===== src/rtl/qproc_in_port_fifo.sv =====
// Per-port input buffer for the core's port-read path: a registered head word per port
// backed by a small FIFO. Words arriving on a full port are dropped and counted.
module qproc_in_port_fifo #(
  parameter int IN_PORT_QTY = 1,
  parameter int PORT_AW     = 4,
  parameter int FIFO_AW     = 3
) (
  input  logic                      c_clk_i,
  input  logic                      c_rst_ni,
  input  logic                      restart_i,
  input  logic [IN_PORT_QTY-1:0]    in_vld_i,
  input  logic [64*IN_PORT_QTY-1:0] in_dt_i,
  input  logic                      port_re_i,
  input  logic [PORT_AW-1:0]        port_addr_i,
  input  logic [PORT_AW-1:0]        flag_sel_i,
  output logic [64*IN_PORT_QTY-1:0] port_dt_o,
  output logic [IN_PORT_QTY-1:0]    port_vld_o,
  output logic                      flag_o,
  output logic [IN_PORT_QTY-1:0]    ovf_o,
  output logic [15:0]               drop_cnt_o
);

  localparam int DEPTH = 2**FIFO_AW;
  localparam int NADDR = 2**PORT_AW;

  logic [IN_PORT_QTY-1:0] w_vld;
  logic [IN_PORT_QTY-1:0] w_drop;
  logic [IN_PORT_QTY-1:0] r_ovf;
  logic [15:0]            r_drop_cnt;
  logic [16:0]            w_drop_sum;
  logic [NADDR-1:0]       w_vld_pad;

  for (genvar k = 0; k < IN_PORT_QTY; k++) begin : g_port
    logic [63:0]        r_mem [DEPTH];
    logic [63:0]        r_head;
    logic               r_vld;
    logic [FIFO_AW-1:0] r_wptr;
    logic [FIFO_AW-1:0] r_rptr;
    logic [FIFO_AW:0]   r_cnt;
    logic [63:0]        w_in_dt;
    logic               w_rd, w_in, w_empty, w_full;
    logic               w_load, w_pop, w_clr, w_push, w_drop_k;

    assign w_in_dt  = in_dt_i[64*k +: 64];
    assign w_in     = in_vld_i[k];
    assign w_rd     = port_re_i && (port_addr_i == PORT_AW'(k));
    assign w_empty  = (r_cnt == '0);
    assign w_full   = (r_cnt == (FIFO_AW+1)'(DEPTH));
    // The FIFO is only ever non-empty while the head is valid, so these cases are exclusive.
    assign w_load   = w_in & w_empty & (w_rd | ~r_vld);
    assign w_pop    = w_rd & ~w_empty;
    assign w_clr    = w_rd & w_empty & ~w_in;
    assign w_push   = w_in & (w_pop | (~w_rd & r_vld & ~w_full));
    assign w_drop_k = w_in & ~w_rd & r_vld & w_full;

    always_ff @(posedge c_clk_i or negedge c_rst_ni) begin
      if (!c_rst_ni) begin
        r_head <= '0;
        r_vld  <= 1'b0;
        r_wptr <= '0;
        r_rptr <= '0;
        r_cnt  <= '0;
      end else if (restart_i) begin
        r_head <= '0;
        r_vld  <= 1'b0;
        r_wptr <= '0;
        r_rptr <= '0;
        r_cnt  <= '0;
      end else begin
        if (w_load) begin
          r_head <= w_in_dt;
          r_vld  <= 1'b1;
        end else if (w_pop) begin
          r_head <= r_mem[r_rptr];
        end else if (w_clr) begin
          r_vld  <= 1'b0;
        end
        if (w_push) r_wptr <= r_wptr + 1'b1;
        if (w_pop)  r_rptr <= r_rptr + 1'b1;
        case ({w_push, w_pop})
          2'b10:   r_cnt <= r_cnt + 1'b1;
          2'b01:   r_cnt <= r_cnt - 1'b1;
          default: r_cnt <= r_cnt;
        endcase
      end
    end

    // Push into a full FIFO only happens together with a pop, when wptr==rptr;
    // the pop sees the old word since the array write lands on the same edge.
    always_ff @(posedge c_clk_i) begin
      if (w_push) r_mem[r_wptr] <= w_in_dt;
    end

    assign port_dt_o[64*k +: 64] = r_head;
    assign w_vld[k]              = r_vld;
    assign w_drop[k]             = w_drop_k;
  end

  always_comb begin
    w_drop_sum = {1'b0, r_drop_cnt};
    for (int i = 0; i < IN_PORT_QTY; i++) begin
      w_drop_sum = w_drop_sum + 17'(w_drop[i]);
    end
  end

  always_ff @(posedge c_clk_i or negedge c_rst_ni) begin
    if (!c_rst_ni) begin
      r_ovf      <= '0;
      r_drop_cnt <= '0;
    end else if (restart_i) begin
      r_ovf      <= '0;
      r_drop_cnt <= '0;
    end else begin
      r_ovf      <= r_ovf | w_drop;
      r_drop_cnt <= w_drop_sum[16] ? 16'hFFFF : w_drop_sum[15:0];
    end
  end

  // Unimplemented port addresses read as not valid.
  always_comb begin
    w_vld_pad                  = '0;
    w_vld_pad[IN_PORT_QTY-1:0] = w_vld;
  end

  assign flag_o     = w_vld_pad[flag_sel_i];
  assign port_vld_o = w_vld;
  assign ovf_o      = r_ovf;
  assign drop_cnt_o = r_drop_cnt;

endmodule


===== config.mk =====
export PLATFORM = asap7
export DESIGN_NAME = qproc_in_port_fifo
export DESIGN_NICKNAME = d
export VERILOG_FILES = /design/src/rtl/qproc_in_port_fifo.sv
export SDC_FILE = /design/constraint.sdc
export NUM_CORES = 1
export LEC_CHECK = 0
export BUFFER_PORTS_ARGS = -buffer_cell BUFx2_ASAP7_75t_R
export CAP_MARGIN = 25
export CORE_UTILIZATION = 38
export CORNER = BC
export CTS_BUF_LIST = BUFx8_ASAP7_75t_R
export CTS_CLUSTER_DIAMETER = 8
export DETAILED_ROUTE_END_ITERATION = 6
export GPL_TIMING_DRIVEN = 0
export PLACE_DENSITY = 0.55
export SYNTH_ARGS = -nofsm -noshare
export SYNTH_HDL_FRONTEND = slang
export SYNTH_SLANG_ARGS = --single-unit

===== constraint.sdc =====
# times in ps, capacitances in fF
create_clock -name c_clk_i -period 290 [get_ports c_clk_i]
set_clock_uncertainty 20 [all_clocks]
set_input_delay 43.5 -clock c_clk_i [delete_from_list [all_inputs] [get_ports c_clk_i]]
set_output_delay 43.5 -clock c_clk_i [all_outputs]
set_load 1 [all_outputs]

After elaboration in Yosys (flattened, before gate mapping) --
Memory sizes are Yosys's and may differ from the RTL's. Cells that the tools add are included.
Word-level totals: flip-flop bits (word level) 92, bits in writable memories 512, input port bits 77, memories 1
Memories:
- g_port[0].r_mem | depth 8, width 64, rd ports 1, clocked after memory_dff 0, wr ports 1, line 34 | logic [63:0] r_mem [DEPTH];
Operators by class: add/sub/neg operators 5, $lt $le $gt $ge 1, equal/unequal tests 4, multiplexer cells 20, bitwise gates (word level) 19, reductions and logical operators 9
Operators with widths (count):
- 2-to-1 mux 64 bit | 3
- 2-to-1 mux 16 bit | 2
- adder 16 x 1 -> 17 bit | 1
- 2-to-1 mux 3 bit | 4
- bitwise AND 1 bit | 11
- nonzero test 3 bit | 3
- zero test 4 bit | 2
- 2-to-1 mux 1 bit | 8
- case mux 4 bit (2 select lines) | 1
- adder 3 x 1 -> 3 bit, second input constant | 2
- < comparator 4 x 5 -> 1 bit, second input constant | 1
- inverter 1 bit | 5
- adder 4 x 1 -> 4 bit, second input constant | 1
- binary-select mux 1 bit (select 4 bit) | 1
- equality test 4 bit, second input constant | 1
- 2-to-1 mux 4 bit | 1
- nonzero test 2 bit | 2
- subtractor 4 x 1 -> 4 bit, second input constant | 1
- inequality test 3 bit, second input constant | 1
- bitwise OR 1 bit | 3
- equality test 2 x 1 -> 1 bit, second input constant | 1
- equality test 2 bit, second input constant | 1
- AND reduction 2 bit | 1
- logical AND 1 bit | 1

Longest topological paths before layout --
Gate-level depths: netlist of the first run.
depth after elaboration 10, gate-level depth with buffers 11, depth with buffers taken out 8

Worst setup path before layout of the first run --
No wires, ideal clock.
kind flip-flop to flip-flop, from reg g_port[0].r_cnt[3], to reg g_port[0].r_cnt[2], data arrival time 247.2 ps, required time 254.7 ps, path slack 7.6 ps, cell stages (with the launch flop) 11, buffers on the path 2, cells stage by stage DFFASRHQNx1 -> AND4x2 -> NOR3x2 -> BUFx2 -> BUFx2 -> AND2x2 -> FAx1 -> INVx1 -> AND4x1 -> OR3x1 -> AOI21x1
Between the ends: cells in the longest elaborated chain, start to end 8, elaborated cells between the ends (all ways) 13
Ends and longest elaborated chain:
- start, declared | line 39 | logic [FIFO_AW:0] r_cnt;
- start signal, assigned | line 81 | 2'b10: r_cnt <= r_cnt + 1'b1;
- start signal, assigned | line 82 | 2'b01: r_cnt <= r_cnt - 1'b1;
- start signal, assigned | line 83 | default: r_cnt <= r_cnt;
- equality test 4 bit or zero test 4 bit (tied branches) | line 48, 47
- inverter 1 bit, on equally long branches | line 53, 51
- bitwise AND 1 bit, on equally long branches | line 53, 51
- bitwise OR 1 bit | line 53 | assign w_push = w_in & (w_pop | (~w_rd & r_vld & ~w_full));
- bitwise AND 1 bit | line 53
- equality test 2 x 1 -> 1 bit or equality test 2 bit (tied branches) | line 80 | case ({w_push, w_pop})
- case mux 4 bit (2 select lines) | line 80
- 2-to-1 mux 4 bit | line 63 | end else if (restart_i) begin
Several ways; a longest one is shown, not always the timed one. A chain may end at the register's enable or synchronous reset.

Worst setup path after layout of the first run --
from reg g_port[0].r_cnt[2], to mem g_port[0].r_mem[6][41]
Between the ends: cells in the longest elaborated chain, start to end 7, elaborated cells between the ends (all ways) 10
Ends and longest elaborated chain:
- equality test 4 bit or zero test 4 bit (tied branches) | line 48, 47
- inverter 1 bit, on equally long branches | line 53, 51
- bitwise AND 1 bit, on equally long branches | line 53, 51
- bitwise OR 1 bit (*) | line 53
- bitwise AND 1 bit (*) | line 53
- 2-to-1 mux 1 bit (*) | line 91 | if (w_push) r_mem[r_wptr] <= w_in_dt;
- 2-to-1 mux 1 bit (not written as such) (*) | line 91
- end, declared | line 34
Mark *: on every way between the ends. The rest lies on a longest branch, timed or not.

==> results of run 1 <==
cells by family (layout without fill, tap and decap cells):
logic type | Yosys count | count (layout) | synth area share, %
other cells | 1 | 92 | 0.0101
flops | 604 | 604 | 42.5
fa+ha+maj | 1 | 1 | 0.0471
xor+xnor | 14 | 14 | 0.518
compound gates | 1186 | 1186 | 28.7
simple gates | 849 | 849 | 17.4
buf+inv | 721 | 1175 | 10.7
what timing repair did:
action,4_1_cts,5_1_grt
hold endpoints to repair,639,0
cloned,0,0
pin swaps,2,4
resized for setup,2,3
setup endpoints to repair,189,147
hold buffers,210,0
setup buffers,10,4
layout make-up:
| class | instances | area [µm²] | share of cell area [%] |
|---|---|---|---|
| Tie cell | 92 | 4.02 | 0.822 |
| Buffer | 365 | 31.1 | 6.35 |
| Tap cell | 311 | 9.07 | 1.85 |
| Inverter | 355 | 15.5 | 3.17 |
| Multi-Input combinational cell | 2050 | 202 | 41.3 |
| Clock inverter | 37 | 1.87 | 0.381 |
| Timing Repair Buffer | 321 | 24.5 | 5.01 |
| Clock buffer | 97 | 17.0 | 3.47 |
| Sequential cell | 604 | 184 | 37.6 |
synthesized netlist by cell type, drive strengths merged, types with 2 or more instances:
cell	n	share of area, %
AND2	16	0.38
AND3	263	5.3
AND4	2	0.050
AO21	514	10
AO32	66	1.8
AO33	128	4.3
AOI21	258	6.9
BUF	366	7.2
DFFASRHQN	92	8.1
DFFHQN	512	34
INV	355	3.6
NAND2	520	11
NOR2	9	0.18
NOR3	3	0.14
OA21	208	4.9
OA211	2	0.054
OA22	2	0.067
OAI21	5	0.13
OR2	3	0.061
OR3	16	0.32
OR4	12	0.28
OR5	3	0.081
XNOR2	14	0.52
state kept, by name, summed over array words and instances (netlist names):
register       count
drop_cnt_o        16
g_port.r_rptr      3
g_port.r_wptr      3
port_dt_o         64
ovf_o              1
g_port.r_cnt       4
port_vld_o         1
g_port.r_mem     512
path summary, 6_finish.rpt:
check / from / slack, ps / to
max reg2reg: g_port[0].r_cnt[2]$_DFFE_PN0P_ / 2 / g_port[0].r_mem[6][41]$_DFFE_PP_
max: g_port[0].r_cnt[2]$_DFFE_PN0P_ / 2 / g_port[0].r_mem[6][41]$_DFFE_PP_
max in group asynchronous: c_rst_ni / 157 / port_dt_o[27]$_DFFE_PN0P_
min reg2reg: g_port[0].r_mem[5][53]$_DFFE_PP_ / 27 / g_port[0].r_mem[5][53]$_DFFE_PP_
min: in_dt_i[25] / 8 / g_port[0].r_mem[6][25]$_DFFE_PP_
min in group asynchronous: c_rst_ni / 22 / drop_cnt_o[15]$_DFF_PN0_
through the flow:
step / power [mW] / util, % / std cells / worst slack [ps]
2_1_floorplan: 4.79 / - / 3467 / 7.58
3_3_place_gp: 5.01 / 40.2 / 3872 / -35.5
3_5_place_dp: 5.02 / 40.2 / 3875 / -34.7
4_1_cts: 7.77 / 43.4 / 4228 / 1.01
5_1_grt: 7.95 / 43.4 / 4232 / -0.182
6_report: 7.75 / 43.4 / 4232 / 1.80
cells in the final DEF (no fill, tap or decap), types with 2 or more instances in the layout:
master	Yosys	layout
AND2x4	4	4
DFFASRHQNx1	92	92
BUFx6f	17	20
NOR2x1	9	9
OR3x1	16	16
AO32x1	66	65
NOR3x1	2	2
AND3x1	263	263
NAND2x1	517	517
OR4x1	12	12
DFFHQNx1	512	512
AO21x1	496	496
OA22x2	2	2
BUFx12f	12	13
AND2x2	12	12
OR5x1	3	3
TIEHIx1	1	92
NAND2x2	3	3
BUFx8	0	97
OA21x2	208	208
BUFx16f	0	3
BUFx4f	6	6
INVx2	0	5
BUFx3	37	48
AOI21x1	258	258
OR2x2	3	3
INVx3	0	4
AO21x2	18	18
OA211x2	2	2
INVx1	355	382
AO33x2	128	128
BUFx2	294	596
XNOR2x2	14	14
OAI21x1	5	5
routing by layer:
metal / share of wire (%) / vias up / global-route usage, %
M3: 49 / 1804 / 24.3
M5: 2.1 / 2 / 1.85
M6: 0.031 / 0 / 0
M7: 0 / - / 0
M4: 8.1 / 243 / 2.53
M1: - / 12400 / -
M2: 41 / 18900 / 28.8
report_power, final:
part	total (mW)	switching [mW]	internal (mW)	leakage, nW
Sequential	3.72	0.214	3.51	82.8
Clock	2.75	1.21	1.54	15.6
Combinational	1.27	0.613	0.661	213
Total	7.75	2.04	5.71	311
critical path: cells and delay by family, from the launching register on:
family / cells / cell delay [ps]
flops: 1 / 45
simple gates: 1 / 25
buf+inv: 5 / 103
compound gates: 4 / 81
==> impl_results.md, run 1 <==
- DP Wirelength: 8.91 mm
- Vias/cell: 7.88
- Syn. warnings: 1
- Crit Path Max Fanout: 10
- R2R depth: 10
- Setup_tns: 0 ps
- DRT Wirelength: 12.9 mm
- Slew @ Worst Pin: 118 ps
- PortBufs: 94
- Crit path DAT: 333 ps
- CTS buffer count: 78
- TritonRoute pass-1 iters: 4
- Detail Route Antenna Nets: 0
- Vias in the first global route: 29.2k
- Vias after detailed routing: 33.3k
- Die area: 0.00128 mm²
- Die Wd: 35.8 µm
- Routed wl M4: 1.05 mm
- Post-placement cell area: 454 µm²
- Max-slew headroom: 63.3%
- Share of layout cells above drive strength 1: 30.3%
- WHS: 8.33 ps
- Tmin final: 288 ps
- Hold path depth: 4
- Aggregate global routing overflow: 0
- Fin area: 490 µm²
- Largest net degree at the start of global routing: 34
- Synth unique cells: 39
- GPL Wtd Cong: 0.580
- Drt wl/cell: 3.04 µm
- Yosys reg bits: 604
- Detailed router's first-iteration violation count: 780
- Max-cap violations: 0
- CTS Buffer Depth: 3
- Final net count: 3945
- Clock Latency Late Sink: 72 ps
- Cell chain of the critical path: BUFx3 > NAND3x1 > OA22x2 > AO32x1 > BUFx6f > BUFx6f > BUFx3 > AOI21x1 > AO21x1 > BUFx2
- Placement Rows: 124
- Initial core utilization: 38.4%
- WP data required: 335 ps
- Antenna diodes: 0
- Post-Syn Area: 433 µm²
- Die height: 35.8 µm
- Peak supply drop: 4.22 mV
- Nature of the critical path startpoint: flip-flop
- Leak: 311 nW
- Fmax: 3470 MHz
- H-tree Lvls: 3
- CP endpoint kind: flip-flop
- Crit Path Category: reg2reg
- Setup violators final: 0
- TritonCTS sink count: 604
- Clock root cell: BUFx8
- GRT Resource Usage Total: 11.8%
- Post-route DRC violation count: 0
- TritonCTS clock tree: built
- Period utilisation layout: 99.4%
- Main synth FF type: DFFHQNx1
- Mapped Cells: 3376
- Slew Viols, Final: 0
- Seq/Total Area, Yosys: 42.5%
- CP max-delay cell: DFFASRHQNx1
- Min-delay worst type: in2reg
- CP max stage delay: 45 ps
- First-pass GRT wire length: 18.4 mm
- Synth async-reset ratio: 15.2%
- Core area: 0.00113 mm²
- DRT M2 WL: 5.27 mm
- Status: completed
- Area Overhead vs Synth: 13.1%
- Num ports: 160
- Filler instances: 5965
- Power per Cell Area: 15800 mW/mm²
- Clock transition at path regs: 12 ps
- Endpoints failing hold: 0
- M3 Wirelength: 6.26 mm
- Synthesized area per cell: 0.128 µm²
Power figures use the tool's default switching activity.
==> run 2: changes to the inputs <==
--- a/config.mk
+++ b/config.mk
@@ -12,8 +12,9 @@
 export CTS_BUF_LIST = BUFx8_ASAP7_75t_R
 export CTS_CLUSTER_DIAMETER = 8
 export DETAILED_ROUTE_END_ITERATION = 6
-export GPL_TIMING_DRIVEN = 0
 export PLACE_DENSITY = 0.55
+export RECOVER_POWER = 50
+export SLEW_MARGIN = 30
 export SYNTH_ARGS = -nofsm -noshare
 export SYNTH_HDL_FRONTEND = slang
 export SYNTH_SLANG_ARGS = --single-unit
==> run 2 against run 1 <==
Sequential power hardly changed. Critical path type unchanged. Hold slack better by 0.44 ps. Flip-flop and latch count unchanged. Highest routed layer is now M5. Final area shrank 1.3%. Count of clock-buffer cells in the layout shrank 7.
==> impl_results.md, run 2 (same netlist as run 1, synthesis figures left out) <==
- Tot Pwr: 7.61 mW
- Min-delay worst type: in2reg
- Period utilisation layout: 96.7%
- TritonCTS sink count: 604
- DRT Wirelength: 11.6 mm
- Area Overhead vs Synth: 11.6%
- Place WS: -5.17 ps
- Power per Cell Area: 15700 mW/mm²
- Commonest non-fill, non-tap cell in the layout: NAND2x1
- Max-cap violations: 0
- GPL Wtd Cong: 0.552
- TritonCTS clock tree: built
- CTS buffer count: 75
- Largest net degree at the start of global routing: 52
- Die area: 0.00128 mm²
- Placement Rows: 124
- Nature of the critical path startpoint: flip-flop
- Crit Path Max Fanout: 19
- Max-slew headroom: 54.3%
- Clock root cell: BUFx8
- Post-placement cell area: 448 µm²
- Endpoints failing hold: 0
- Most frequent cells in the layout: 519 x NAND2x1, 512 x DFFHQNx1, 496 x AO21x1
- Detailed router's first-iteration violation count: 810
- Vias after detailed routing: 32.6k
- Final net count: 3844
- Vias/cell: 7.89
- Die height: 35.8 µm
- Final worst setup slack: 9.48 ps
- CP endpoint kind: flip-flop
- Share of layout cells above drive strength 1: 28.5%
- Tmin final: 281 ps
- Clock transition at path regs: 13 ps
- CTS Buffer Depth: 3
- Slew @ Worst Pin: 146 ps
- TritonRoute pass-1 iters: 4
- Peak supply drop: 3.91 mV
- H-tree Lvls: 3
- Slew Viols, Final: 0
- Core area: 0.00113 mm²
- Number of post-CTS setup repair buffers: 0
- Fin area: 483 µm²
- Reg with most FFs: g_port.r_mem
- Drt wl/cell: 2.80 µm
- GRT Resource Usage Total: 10.7%
- Post-route DRC violation count: 0
- Status: completed
- Multi-input gate area: 203 µm²
- Fmax: 3560 MHz
- Detail Route Antenna Nets: 0
- Aggregate global routing overflow: 0
- Setup violators final: 0
- Leak: 309 nW
- Die Wd: 35.8 µm
- First-pass GRT wire length: 17.2 mm
- Area occupied by registers: 184 µm²
- Largest register FFs: 512
- PortBufs: 159
- Clock Latency Late Sink: 72 ps
- Crit Path Category: reg2reg
- Crit path DAT: 324 ps
- Vias in the first global route: 29.2k
- Filler instances: 5841
- DP Wirelength: 7.13 mm
- Initial core utilization: 38.4%
- RSZ-0062 raised after global routing: false
- Num ports: 160
- WP data required: 333 ps
- Post_cts resized: 0
- Antenna diodes: 0
## run 2: cell count changes in the layout (fill, tap and decap cells not counted), sizes merged
cell	before	now
BUF	783	678
INV	392	401
## run 2: routing by layer
metal  global-route usage [%]  vias to the layer above  wire length, µm
M1                          -                    12200                -
M2                       26.4                    18600             4800
M3                       21.9                     1641             5660
M4                       1.86                      239              869
M5                       1.78                        0              262
M6                          0                        0                0
M7                          0                        -                0
## run 2: report_power, final
group | switching, mW | leakage (nW) | internal (mW)
clock network | 1.22 | 14.9 | 1.44
registers | 0.209 | 82.8 | 3.51
logic | 0.586 | 211 | 0.650
## run 2: worst max-delay path, stage by stage (launching register included)
cell	delay, ps
DFFASRHQNx1	44
AND4x2	37
NOR3x2	20
AO32x1	38
BUFx6f	25
AND2x4	25
BUFx6f	18
AO21x1	20
BUFx2	13
## run 2: final timing paths
kind | slack (ps) | endpoint | depth (start not counted) | from
worst max-delay path | 9 | g_port[0].r_mem[5][29]$_DFFE_PP_ | 8 | g_port[0].r_cnt[2]$_DFFE_PN0P_
worst min-delay path | 9 | g_port[0].r_mem[7][30]$_DFFE_PP_ | 4 | in_dt_i[30]
min in group asynchronous | 28 | port_vld_o$_DFFE_PN0P_ | 6 | c_rst_ni
worst min register to register | 26 | g_port[0].r_mem[5][9]$_DFFE_PP_ | 2 | g_port[0].r_mem[5][9]$_DFFE_PP_
worst max register to register | 9 | g_port[0].r_mem[5][29]$_DFFE_PP_ | 8 | g_port[0].r_cnt[2]$_DFFE_PN0P_
max in group asynchronous | 170 | port_dt_o[28]$_DFFE_PN0P_ | 7 | c_rst_ni
## run 2: per-stage QoR
stage	hold slack, ps	TNS, ps	utilization (%)	instances
6_report	8.77	0	42.9	4136
5_1_grt	4.96	0	42.9	4136
4_1_cts	1.28	0	43.0	4136
3_5_place_dp	26.0	-179	39.7	3734
3_3_place_gp	26.1	-277	39.7	3734
2_1_floorplan	6.60	0	-	3467
## run 2: layout make-up
class	instances	share of cell area (%)
Clock inverter	46	0.498
Tie cell	92	0.832
Multi-Input combinational cell	2050	41.9
Clock buffer	90	3.26
Sequential cell	604	38.1
Tap cell	311	1.88
Inverter	355	3.22
Timing Repair Buffer	588	10.3
## run 2: repair_timing
action | in CTS | in global routing
endpoints found under the setup margin | 0 | 0
hold buffers | 266 | 0
hold endpoints to repair | 626 | 0
==> run 3: changes to the inputs <==
--- a/config.mk
+++ b/config.mk
@@ -13,7 +13,7 @@
 export CTS_CLUSTER_DIAMETER = 8
 export DETAILED_ROUTE_END_ITERATION = 6
 export PLACE_DENSITY = 0.55
-export RECOVER_POWER = 50
+export RECOVER_POWER = 25
 export SLEW_MARGIN = 30
 export SYNTH_ARGS = -nofsm -noshare
 export SYNTH_HDL_FRONTEND = slang
==> run 3 against run 2 <==
Cell count is the same. Wire length shrank 0.14%. First-iteration DRC count grew 0.62%. Clock power is essentially flat. Largest cell class unchanged.
==> impl_results.md, run 3 (same netlist as run 1, synthesis figures left out) <==
- Status: completed
- DRT Wirelength: 11.6 mm
- Leak: 312 nW
- Vias/cell: 7.86
- Commonest non-fill, non-tap cell in the layout: NAND2x1
- Tot Pwr: 7.61 mW
- Reg-to-Reg Start: g_port[0].r_cnt[2]$_DFFE_PN0P_
- CTS Buffer Depth: 3
- CP most frequent cell: BUFx6f
- Clock transition at path regs: 13 ps
- Reg with most FFs: g_port.r_mem
- Area Overhead vs Synth: 11.9%
- Min-delay worst type: in2reg
- Vias in the first global route: 29.2k
- Core area: 0.00113 mm²
- First-pass GRT wire length: 17.2 mm
- Fmax: 3580 MHz
- Nature of the critical path startpoint: flip-flop
- Final net count: 3844
- Setup_tns: 0 ps
- Placement Rows: 124
- Tmin final: 280 ps
- Initial core utilization: 38.4%
- TritonCTS sink count: 604
- Hold path start: in_dt_i[30]
- Crit path DAT: 323 ps
- Routed wl M4: 850 µm
- Crit Path Max Fanout: 19
- DP Wirelength: 7.13 mm
- Place WS: -5.17 ps
- Vias after detailed routing: 32.5k
- Clock Latency Late Sink: 72 ps
- Max-slew headroom: 55.6%
- Endpoints failing hold: 0
- Share of layout cells above drive strength 1: 28.6%
- Slew @ Worst Pin: 142 ps
- Peak supply drop: 4.03 mV
- DRT M2 WL: 4.80 mm
- Power per Cell Area: 15700 mW/mm²
- Post-route DRC violation count: 0
- Detail Route Antenna Nets: 0
- CP endpoint kind: flip-flop
- CTS buffer count: 75
- R2R depth: 8
- Num ports: 160
- Largest net degree at the start of global routing: 52
- Hold path depth: 4
- Clock root cell: BUFx8
- Cell chain of the critical path: AND4x2 > NOR3x2 > AO32x1 > BUFx6f > AND2x4 > BUFx6f > AO21x1 > BUFx2
- WP data required: 333 ps
- Worst Hold Path EP: g_port[0].r_mem[7][30]$_DFFE_PP_
- CP max-delay cell: DFFASRHQNx1
- GRT Resource Usage Total: 10.7%
- Most frequent cells in the layout: 516 x NAND2x1, 512 x DFFHQNx1, 496 x AO21x1
- Detailed router's first-iteration violation count: 815
- Period utilisation layout: 96.4%
- Slew Viols, Final: 0
- H-tree Lvls: 3
- Crit Path Category: reg2reg
- Die height: 35.8 µm
- GPL Wtd Cong: 0.552
- Max-cap violations: 0
- Antenna diodes: 0
- Slack of the worst reg-to-reg path: 10 ps
- CP max stage delay: 44 ps
- Die area: 0.00128 mm²
- Setup violators final: 0
- RSZ-0062 raised after global routing: false
- Aggregate global routing overflow: 0
- Final worst setup slack: 10.5 ps
- Largest register FFs: 512
- M3 Wirelength: 5.66 mm
- Die Wd: 35.8 µm
- FF-to-FF End: g_port[0].r_mem[5][29]$_DFFE_PP_
- PortBufs: 159
- TritonCTS clock tree: built
- Drt wl/cell: 2.80 µm
- TritonRoute pass-1 iters: 4
==> run 3: changes by cell type in the layout (fill, tap and decap cells not counted) <==
cell / change
BUFx2: -25
NAND2x2: +3
BUFx3: +12
NAND2x1: -3
BUFx6f: +13
==> run 3: cell type report <==
type                    count  area, µm²
clock buffers              90       15.7
clock inverters            46       2.41
fillers                  5816        643
inverters                 355       15.6
multi-input cells        2050        203
flip-flops and latches    604        184
well taps                 311       9.07
tie cells                  92       4.02
repair buffers            588       51.1
==> run 3: worst max path at each step <==
stage	start	slack, ps	cells after the start	end
global route	g_port[0].r_cnt[0]$_DFFE_PN0P_	3	8	g_port[0].r_mem[5][29]$_DFFE_PP_
floorplan	g_port[0].r_cnt[3]$_DFFE_PN0P_	8	10	g_port[0].r_cnt[2]$_DFFE_PN0P_
CTS	g_port[0].r_cnt[2]$_DFFE_PN0P_	15	8	g_port[0].r_mem[5][29]$_DFFE_PP_
global placement	port_addr_i[1]	-7	9	g_port[0].r_mem[0][38]$_DFFE_PP_
finish	g_port[0].r_cnt[2]$_DFFE_PN0P_	10	8	g_port[0].r_mem[5][29]$_DFFE_PP_
detailed placement	port_addr_i[1]	-5	9	g_port[0].r_mem[0][38]$_DFFE_PP_
==> run 3: critical path, delay by kind of cell (launching register included) <==
family | cells | cell delay (ps)
buffers and inverters | 3 | 57
AND/OR/NAND/NOR | 3 | 81
AO/OA/AOI/OAI | 2 | 57
flip-flops | 1 | 44
==> run 3: report_power, final <==
| group | total [mW] | switching [mW] | internal, mW |
|---|---|---|---|
| clock network | 2.66 | 1.22 | 1.44 |
| logic | 1.24 | 0.586 | 0.653 |
| registers | 3.72 | 0.209 | 3.51 |
| total | 7.61 | 2.01 | 5.60 |
==> run 3: stage by stage <==
step | area [µm²] | std cells | util (%) | hold slack [ps]
after global routing | 485 | 4136 | 43.0 | 4.96
after detailed placement | 448 | 3734 | 39.7 | 26.0
after floorplan | 437 | 3467 | - | 6.60
final | 485 | 4136 | 43.0 | 8.18
after CTS | 485 | 4136 | 43.0 | 1.28
after global placement | 448 | 3734 | 39.7 | 26.1
==> run 3: routing by layer <==
layer / GRT usage, % / part of all wire [%] / vias to the layer above
M7: 0 / 0 / -
M6: 0 / 0 / 0
M5: 1.78 / 2.3 / 2
M4: 1.86 / 7.3 / 232
M3: 21.9 / 49 / 1623
M2: 26.4 / 41 / 18500
M1: - / - / 12200
==> run 3: what timing repair did <==
item / CTS / global route
hold buffers: 266 / 0
gates resized for setup: 0 / 0
setup buffers: 0 / 0
endpoints found under the hold margin: 626 / 0
